**src/rtl/ssd_pkg.sv**
```systemverilog
// Shared definitions for the multiplexed seven-segment ALU display:
// opcode encoding and the hex-to-segment lookup table ({a,b,c,d,e,f,g}, active-high).
package ssd_pkg;

    typedef enum logic [1:0] {
        OP_ADD = 2'd0,
        OP_OR  = 2'd1,
        OP_SUB = 2'd2,
        OP_XOR = 2'd3
    } opcode_e;

    // Entry k holds the segment pattern for hex digit k (entry 0 is the rightmost field).
    localparam logic [15:0][6:0] SEG7_TABLE = {
        7'b1000111,  // F
        7'b1001111,  // E
        7'b0111101,  // d
        7'b1001110,  // C
        7'b0011111,  // b
        7'b1110111,  // A
        7'b1111011,  // 9
        7'b1111111,  // 8
        7'b1110000,  // 7
        7'b1011111,  // 6
        7'b1011011,  // 5
        7'b0110011,  // 4
        7'b1111001,  // 3
        7'b1101101,  // 2
        7'b0110000,  // 1
        7'b1111110   // 0
    };

endpackage

```
**src/rtl/hex_to_seg7.sv**
```systemverilog
// Combinational 4-bit hex to seven-segment decoder built on the package table.
module hex_to_seg7
    import ssd_pkg::*;
(
    input  logic [3:0] hex,
    output logic [6:0] seg
);

    assign seg = SEG7_TABLE[hex];

endmodule

```
**src/rtl/ssd_mux_alu.sv**
```systemverilog
// Time-multiplexed seven-segment display driver with a small operand ALU.
// A load strobe captures the ALU result; the result is scanned out in hex,
// one digit per PRESCALE clock cycles, all outputs registered.
// Optional build macro: SSD_MUX_LEADING_ZERO_BLANK_EN blanks leading zero
// digits (digit 0 is always shown, the anode stays active while blanked).
module ssd_mux_alu
    import ssd_pkg::*;
#(
    parameter int N        = 8,
    parameter int DIGITS   = 3,
    parameter int PRESCALE = 4
) (
    input  logic              clk,
    input  logic              rst_n,
    input  logic [N-1:0]      A,
    input  logic [N-1:0]      B,
    input  logic [1:0]        Opcode,
    input  logic              Enable,
    input  logic              load,
    output logic [6:0]        seg,
    output logic [DIGITS-1:0] an,
    output logic              frame_done
);

    localparam int PW     = (PRESCALE > 1) ? $clog2(PRESCALE) : 1;
    localparam int DW     = (DIGITS > 1) ? $clog2(DIGITS) : 1;
    localparam int DISP_W = DIGITS * 4;

    logic [N:0]               result_q;
    logic [N:0]               alu_res;
    logic [PW-1:0]            pre_q;
    logic [DW-1:0]            dig_q;
    logic                     wrap_q;

    logic [DIGITS-1:0][3:0]   digits;
    logic [3:0]               cur_nib;
    logic [6:0]               dec_seg;
    logic [6:0]               seg_next;
    logic [DIGITS-1:0]        an_next;
    logic                     blank;
    logic                     pre_last;
    logic                     dig_last;

    // ALU: ADD keeps the carry and SUB the borrow in bit N; logic ops zero-extend.
    always_comb begin
        alu_res = '0;
        case (opcode_e'(Opcode))
            OP_ADD:  alu_res = {1'b0, A} + {1'b0, B};
            OP_OR:   alu_res = {1'b0, A | B};
            OP_SUB:  alu_res = {1'b0, A} - {1'b0, B};
            OP_XOR:  alu_res = {1'b0, A ^ B};
            default: alu_res = '0;
        endcase
    end

    // Result is zero-padded (or truncated) to a whole number of hex digits.
    assign digits  = DISP_W'(result_q);
    assign cur_nib = digits[dig_q];

    hex_to_seg7 u_dec (
        .hex (cur_nib),
        .seg (dec_seg)
    );

`ifdef SSD_MUX_LEADING_ZERO_BLANK_EN
    logic [DIGITS-1:0] upper_zero;

    // upper_zero[i] is set when digit i and every digit above it are zero.
    always_comb begin
        upper_zero             = '0;
        upper_zero[DIGITS-1]   = (digits[DIGITS-1] == 4'd0);
        for (int i = DIGITS - 2; i >= 0; i--) begin
            upper_zero[i] = upper_zero[i+1] && (digits[i] == 4'd0);
        end
    end

    assign blank = (dig_q != '0) && upper_zero[dig_q];
`else
    assign blank = 1'b0;
`endif

    assign seg_next = blank ? 7'd0 : dec_seg;
    assign an_next  = DIGITS'(1) << dig_q;
    assign pre_last = (pre_q == PW'(PRESCALE - 1));
    assign dig_last = (dig_q == DW'(DIGITS - 1));

    // Result register: load is accepted whether or not the display is enabled.
    always_ff @(posedge clk) begin
        if (!rst_n) begin
            result_q <= '0;
        end else if (load) begin
            result_q <= alu_res;
        end
    end

    // Scan counters and registered outputs; outputs reflect the pre-edge digit,
    // and frame_done follows the digit wrap by one edge so it lines up with digit 0.
    always_ff @(posedge clk) begin
        if (!rst_n || !Enable) begin
            pre_q      <= '0;
            dig_q      <= '0;
            wrap_q     <= 1'b0;
            seg        <= '0;
            an         <= '0;
            frame_done <= 1'b0;
        end else begin
            seg        <= seg_next;
            an         <= an_next;
            frame_done <= wrap_q;
            wrap_q     <= pre_last && dig_last;
            if (pre_last) begin
                pre_q <= '0;
                dig_q <= dig_last ? '0 : dig_q + 1'b1;
            end else begin
                pre_q <= pre_q + 1'b1;
            end
        end
    end

endmodule

```
**config.mk**
```make
export PLATFORM = asap7
export DESIGN_NAME = ssd_mux_alu
export DESIGN_NICKNAME = d
export VERILOG_FILES = /design/src/rtl/ssd_pkg.sv /design/src/rtl/hex_to_seg7.sv /design/src/rtl/ssd_mux_alu.sv
export SDC_FILE = /design/constraint.sdc
export NUM_CORES = 1
export LEC_CHECK = 0
export ABC_AREA = 1
export BUFFER_PORTS_ARGS = -buffer_cell BUFx3_ASAP7_75t_R
export CORE_AREA = 3 3 11.1 10.5
export CORNER = BC
export CTS_BUF_LIST = BUFx4_ASAP7_75t_R BUFx8_ASAP7_75t_R BUFx16f_ASAP7_75t_R
export DETAILED_ROUTE_END_ITERATION = 10
export DIE_AREA = 0 0 14.1 13.5
export GPL_TIMING_DRIVEN = 0
export PLACE_DENSITY_LB_ADDON = 0.1
export SLEW_MARGIN = 25
export SYNTH_ARGS = -nofsm -noshare
export SYNTH_HDL_FRONTEND = slang
export SYNTH_SLANG_ARGS = --single-unit
export TNS_END_PERCENT = 100
```
**constraint.sdc**
```tcl
# times in ps, capacitances in fF
create_clock -name clk -period 440 [get_ports clk]
set_input_delay 66 -clock clk [delete_from_list [all_inputs] [get_ports clk]]
set_output_delay 66 -clock clk [all_outputs]
set_load 3 [all_outputs]
```
## Yosys cells after proc, flatten, opt, wreduce, memory -nomap -nowiden

Memories as Yosys holds them, arrays and structs flattened. A register that Yosys moved wholly into a read port is not among the register bits.
Cells that the tools add are included.
W data, S select, Z words.

- $add $sub $neg: 4
- Order comparisons: 1
- Equality and inequality tests: 5
- Shift operators: 1
- Mux-type cells: 4
- Bitwise logic cells: 2
- Reductions and logical operators: 6

Operator list:

| operator | number |
|---|---|
| $pmux W9 S4 | 1 |
| $add A8 B8 Y9 | 1 |
| $sub A8 B8 Y9 | 1 |
| $bmux W4 S2 | 1 |
| $eq A2 B2 Y1 const B | 4 |
| $or A8 B8 Y8 | 1 |
| $xor A8 B8 Y8 | 1 |
| $add A2 B1 Y2 const B | 2 |
| $mux W4 | 1 |
| $lt A2 B3 Y1 const B | 1 |
| $shl A1 B2 Y3 const A | 1 |
| $eq A2 B1 Y1 const B | 1 |
| $logic_not A1 Y1 | 2 |
| $logic_not A2 Y1 | 1 |
| $mux W2 | 1 |
| $reduce_or A2 Y1 | 1 |
| $logic_and A1 B1 Y1 | 1 |
| $logic_or A1 B1 Y1 | 1 |

- Flip-flop bits (word level): 18
- Memory bits (read-only): 112
- Input bits: 22
- Output and inout bits: 11
- Logic and storage cells: 30
- Memories kept: 1

Memories:

| memory | words | bits a word | rd ports | clocked after memory_dff | write ports | line | source |
|---|---|---|---|---|---|---|---|
| (name not given) | 16 | 7 | 1 | 1 | 0 | hex_to_seg7.sv:9 | `assign seg = SEG7_TABLE[hex];` |

## Longest topological paths before layout

Gate-level depths: netlist (run 1).

- Word-level depth: 3
- Gate-level depth with buffers: 16
- Gate-level depth less buffers: 14

## By module

From an unflattened synthesis (run 1), not the netlist that was laid out.

- Cell total of the unflattened synthesis: 291
- Area, all modules: 32.411 µm²

Modules (own cells, without submodules):

| module | times used | cells an instance | area an instance (µm²) | sequential area each (µm²) |
|---|---|---|---|---|
| ssd_mux_alu | 1 | 251 | 28.285 | 7.290 |
| hex_to_seg7 | 1 | 40 | 4.126 | 0.000 |

## Least setup slack after synthesis (run 1)

OpenSTA, ideal clock, no wires.

- Path type: input port to flip-flop
- Start: in Opcode[1]
- End: reg result_q[5]
- Setup time: 15.0 ps
- Data arrival time: 287.2 ps
- Slack: 137.8 ps
- Stages: 13
- Path buffers: 2
- Cells stage by stage: BUFx3 > NAND2x2 > BUFx12f > NAND2x1 > XOR2x2 > FAx1 > INVx1 > FAx1 > NAND3x1 > AOI21x1 > AOI21x1 > OA21x2 > OA21x2

- Longest elaborated chain between the ends: 2
- Elaborated cells on any way between the ends: 5
- Classes of those cells: 3 x eq/ne; 1 x mux; 1 x reduce/logical

RTL lines:

| what | line | source |
|---|---|---|
| start, declared | ssd_mux_alu.sv:17 | `input logic [1:0] Opcode,` |
| $eq A2 B2 Y1 (tied with other cells) | ssd_mux_alu.sv:47 | `case (opcode_e'(Opcode))` |
| $pmux W9 S4 (*) | ssd_mux_alu.sv:47 |  |
| end signal, assigned | ssd_mux_alu.sv:92 | `result_q <= alu_res;` |
| end, declared | ssd_mux_alu.sv:29 | `logic [N:0] result_q;` |

Every way passes the cells marked *; elsewhere a longest branch is shown, timed or not.
A chain may end at the register's enable or synchronous reset.

## Worst setup path in the final report (run 1)

- Start: in Opcode[0]
- End: reg result_q[5]

Same word-level chain as after synthesis.

==> impl_results.md, run 1 <==
* Clk pin slew, worst setup/hold paths at 21 ps
* CP startpoint kind: primary input
* Clk buf depth at 2
* Clock tree from TritonCTS: done
* Setup WS post-layout at 168 ps
* MaxCap Viol Count at 0
* Remaining DRCs at 0
* Dpl hpwl at 516 um
* Synth warn at 1
* Htree depth at 1
* Fmax at 3670 MHz
* CP Data Arrival Time at 307 ps
* Asr flop ratio synth at 0
* Switching Fraction at 0.345
* Die H at 13.5 um
* Outcome: completed
* Worst EP required at 474 ps
* Vias post-DR at 2,305
* Pint at 171 uW
* Wire per inst at 1.64 um
* Mapped Nets at 310
* FF/Latch Area at 7.29 sq um
* First-pass GRT wire length at 1.01 mm
* Via/cell ratio at 6.25
* Hold Crit Class: primary input to register
* Worst slew margin at 0.828
* Fill cell count at 335
* P&R area growth vs syn at 13.9%
* Most frequent cells after synthesis: 58 x INVx1, 27 x AOI21x1, 25 x DFFHQNx1, 25 x NAND2x1, 22 x OAI21x1
* Num rows at 26
* Total grt overflow at 0
* Area of the multi-input gates at 21.1 sq um
* Switching power total at 89.9 uW
* Top-area cell type share of the netlist area at 0.226
* Count of final max-slew check failures at 0
* Largest net degree at the start of global routing at 16
* Total GRT Usage at 0.0400
* Most common cell in the netlist: INVx1
* CTS resizes at 0
* PnR Total Power at 261 uW
* Clock skew at 2.41 ps
* Final net count at 342
* Pre-CTS setup slack at 121 ps
* Drt initial violations at 23
* Sequential area share after synthesis at 0.226
* Final hold vios at 0
* Logic gate share of total power at 0.394
* Post-CTS setup buffers at 0
* Final TNS setup at 0 ps
* Top cells by area, synth: DFFHQNx1 23%, AOI21x1 9.8%, OAI21x1 7.9%, INVx1 7.9%, NAND2x1 6.8%
* Fin crit period at 272 ps
* Post-synthesis cell count at 286
* Die width at 14.1 um
* PwrDens at 7090 nW/um^2
* Flop pwr share at 0.358
* Placer Congestion at 0.535
* CP Capture Type: register
* Ys flop type: DFFHQNx1
* Die area at 190 sq um
* Post-synthesis cell area at 32.3 sq um
* Routed WL at 605 um
* Worst Setup Path Type: primary input to register
* DR pass1 iterations at 3
* Clk Latency, worst-skew pair at 41 ps
* Initial Util at 0.572
* Placed Area at 36.2 sq um
* Diodes inserted at 0
* Synthesized flop and latch total at 25
* Routed Antenna Nets at 0
* I/O pin total at 33
* Share of cells above drive strength 1 at 0.278
* Vias in the first global route at 2,145
* RSZ-0062 raised after global routing: false
* Finished Cell Area at 36.8 sq um
* Core area at 56.5 sq um
* Count of cell types in the netlist at 27
* # setup viols final at 0
* Area leader, netlist: DFFHQNx1
* Max VDD drop at 2.55 mV
* Pleak at 21.6 nW
* Max FO, Critical Path at 10
* Clock power frac at 0.248
* Clock sink count at 25
* Syn Area/Cell at 0.113 sq um
* CTS Buf Count at 3
* CTS root buf: BUFx4
* Slew of the pin with the lowest slew margin at 55.1 ps
* Number of port buffers at 27
* Tcrit/Tclk final at 0.619
* Hold-fix buffers at CTS at 0
-- cell type report --
cell class	instances	area share
Clock buffer	4	0.0170
Multi-Input combinational cell	190	0.574
Tap cell	52	0.0412
Timing Repair Buffer	27	0.0642
Sequential cell	25	0.198
Inverter	64	0.0808
Buffer	7	0.0250
-- power groups by stage --
| stage | registers (mW) | clock network [mW] | logic [mW] |
|---|---|---|---|
| final | 0.0934 | 0.0646 | 0.103 |
| after global routing | 0.0936 | 0.0678 | 0.108 |
| after CTS | 0.0934 | 0.0656 | 0.103 |
| after detailed placement | 0.0967 | 0 | 0.103 |
| after global placement | 0.0967 | 0 | 0.103 |
| after floorplan | 0.0965 | 0 | 0.0857 |
-- layer usage --
layer,up-vias,track usage,wire length [um]
M1,988,-,-
M2,1207,0.0972,261
M3,93,0.0663,252
M4,17,0.0230,71
M5,0,0.00914,18
M6,0,0,0
M7,-,0,0
-- metrics by stage --
step | utilization | std cells | hold slack, ps
6_report | 0.652 | 369 | 33.3
5_1_grt | 0.652 | 369 | 31.8
4_1_cts | 0.652 | 369 | 32.8
3_5_place_dp | 0.640 | 365 | 34.4
3_3_place_gp | 0.640 | 365 | 33.3
2_1_floorplan | - | 286 | 32.8
-- state kept, by name (all words and copies together) (netlist names) --
name,cells
an,3
dig_q,2
frame_done,1
pre_q,2
result_q,9
seg,7
wrap_q,1
-- logic make-up after synthesis --
group / count (synthesis) / share of synthesized area
compound gates: 101 / 0.353
xor+xnor: 2 / 0.00993
fa+ha+maj: 2 / 0.0126
buf+inv: 71 / 0.121
flops: 25 / 0.226
simple gates: 85 / 0.279
-- critical path: stages --
cell and delay, ps:
BUFx12f 12, INVx8 8, NAND2x2 17, BUFx12f 19, NAND2x1 8, XOR2x2 27, FAx1 17, INVx1 17
FAx1 25, NAND3x1 24, AOI21x1 15, AOI21x1 11, OA21x2 16, OA21x2 15
-- path summary, 6_finish.rpt --
kind	to	slack [ps]	depth (start not counted)	start
max	result_q[5]$_SDFFE_PN0P_	168	14	Opcode[0]
min	pre_q[0]$_SDFF_PP0_	33	2	Enable
max reg2reg	seg[3]$_SDFF_PP0_	221	9	dig_q[0]$_SDFFE_PP0P_
min reg2reg	frame_done$_SDFF_PP0_	33	1	wrap_q$_SDFF_PP0_
-- placed cells by master, fill, tap and decap left out, types with 2 or more instances in the layout --
cell type  netlist  routed
INVx1           58      58
BUFx3            2      29
AOI21x1         27      27
NAND2x1         25      25
DFFHQNx1        25      25
OAI21x1         22      22
AO21x1          19      19
NOR2x1          17      17
OA21x2          14      14
AND2x2          12      12
AND3x1          11      11
OA211x2          8       8
NAND3x1          8       8
AO22x1           7       7
INVx2            5       5
NAND2x2          4       4
BUFx2            3       3
AOI211x1         3       3
NOR3x1           3       3
BUFx4            0       3
BUFx12f          2       2
XOR2x2           2       2
NOR2x2           2       2
NAND3x2          2       2
FAx1             2       2
(Power assumes the default switching activity.)
==> inputs of run 2 (changes only) <==
Settings changed: CORE_AREA 3 3 11.1 10.5 to 3 3 11.4 10.8, DIE_AREA 0 0 14.1 13.5 to 0 0 14.4 13.8.
Clock period 440 ps to 249 ps, I/O delays scaled along.
==> impl_results.md, run 2 (synthesized netlist as in run 1, its figures left out) <==
* Outcome: completed
* Pre-CTS setup slack at -35.7 ps
* Htree depth at 1
* Initial Util at 0.510
* Tcrit/Tclk final at 0.957
* Vias post-DR at 2,223
* CP Capture Type: register
* Beginning of the critical path: Opcode[0]
* Diodes inserted at 0
* Count of final max-slew check failures at 0
* RSZ-0062 raised after global routing: false
* Most frequent cells in the layout: 58 x INVx1, 28 x BUFx3, 27 x AOI21x1
* FF/Latch Area at 7.29 sq um
* Total grt overflow at 0
* # setup viols final at 0
* MaxCap Viol Count at 0
* Max VDD drop at 3.55 mV
* Share of cells above drive strength 1 at 0.281
* Number of port buffers at 27
* Largest registers: result_q x9, seg x7, an x3
* Hold-fix buffers at CTS at 0
* Largest Register: result_q
* CTS root buf: BUFx4
* Setup WS post-layout at 10.8 ps
* GRT M3 Usage at 0.0731
* Total GRT Usage at 0.0363
* GR M4 Demand/Resource at 0.0106
* Worst slew margin at 0.833
* PwrDens at 12,500 nW/um^2
* Die area at 199 sq um
* CP endpoint: result_q[5]$_SDFFE_PN0P_
* Clk buf depth at 2
* First-pass GRT wire length at 973 um
* GR peak layer: M3
* Pleak at 21.7 nW
* CP startpoint kind: primary input
* Routed Antenna Nets at 0
* CP Data Arrival Time at 272 ps
* Clock tree from TritonCTS: done
* Drt initial violations at 25
* PnR Total Power at 461 uW
* Fin crit period at 238 ps
* Routed WL at 580 um
* Num rows at 28
* Placer Congestion at 0.518
* Max FO, Critical Path at 10
* Wire per inst at 1.55 um
* Clock skew at 1.90 ps
* Die width at 14.4 um
* CTS Buf Count at 3
* Largest net degree at the start of global routing at 16
* Area of the multi-input gates at 21.2 sq um
* Hold Crit Class: primary input to register
* Core area at 63.3 sq um
* Clk Latency, worst-skew pair at 41 ps
* M2 track demand over resource at 0.0720
* Worst EP required at 283 ps
* Largest register FFs at 9
* Clk pin slew, worst setup/hold paths at 21 ps
* DR pass1 iterations at 2
* R2R Setup Slk at 31 ps
* Slew of the pin with the lowest slew margin at 53.5 ps
* Reg2reg end: seg[3]$_SDFF_PP0_
* Dpl hpwl at 512 um
* Vias in the first global route at 2,128
* P&R area growth vs syn at 14.6%
* Remaining DRCs at 0
* Via/cell ratio at 5.96
* Post-CTS setup buffers at 0
* RR Startpoint: dig_q[0]$_SDFFE_PP0P_
* CTS resizes at 0
* Final net count at 342
* Clock sink count at 25
* Most common cell after layout, fill and taps aside: INVx1
* Worst Setup Path Type: primary input to register
* Final hold vios at 0
* Fmax at 4200 MHz
* Fill cell count at 360
* I/O pin total at 33
* Die H at 13.8 um
* FF-to-FF path depth at 9
run 2: through the flow:
stage | setup TNS, ps | utilization | instance area, sq um | hold WS [ps] | cells
2_1_floorplan | -63.4 | - | 32.4 | 32.8 | 286
4_1_cts | 0 | 0.585 | 37.0 | 4.21 | 373
3_3_place_gp | -161 | 0.575 | 36.4 | 33.3 | 369
3_5_place_dp | -163 | 0.575 | 36.4 | 33.2 | 369
5_1_grt | 0 | 0.585 | 37.0 | 3.51 | 373
6_report | 0 | 0.585 | 37.0 | 4.59 | 373
run 2: final cells by class:
class	count	share of cell area
Tap cell	56	0.0441
Sequential cell	25	0.197
Timing Repair Buffer	27	0.0638
Multi-Input combinational cell	190	0.572
Inverter	64	0.0804
Clock buffer	4	0.0169
Buffer	7	0.0256
run 2: power breakdown:
group / total (mW) / internal [mW] / switching (mW)
Combinational: 0.181 / 0.0756 / 0.105
Sequential: 0.165 / 0.162 / 0.00328
Clock: 0.115 / 0.0651 / 0.0497
Total: 0.461 / 0.302 / 0.158
run 2: how the worst min path moves through the flow:
stage               slack, ps  cells after the start              start                     to
floorplan                  33                      1  wrap_q$_SDFF_PP0_  frame_done$_SDFF_PP0_
global placement           33                      1  wrap_q$_SDFF_PP0_  frame_done$_SDFF_PP0_
detailed placement         33                      1  wrap_q$_SDFF_PP0_  frame_done$_SDFF_PP0_
CTS                         4                      2             Enable    pre_q[0]$_SDFF_PP0_
global route                4                      2             Enable    pre_q[0]$_SDFF_PP0_
finish                      5                      2             Enable    pre_q[0]$_SDFF_PP0_
run 2: metal layers:
layer  vias to the layer above  wire [um]
M1                         988          -
M5                           0         41
M7                           -          0
M4                          27         36
M3                          57        283
M6                           0          0
M2                        1151        218
run 2: critical path, cell delays in order:
cell and delay [ps]:
BUFx12f 12, INVx8 7, NAND2x2 18, BUFx12f 19, NAND2x2 7, XOR2x2 26, FAx1 17, INVx1 18
FAx1 24, NAND3x1 22, AOI21x1 14, AOI21x1 11, OA21x2 16, OA21x2 15
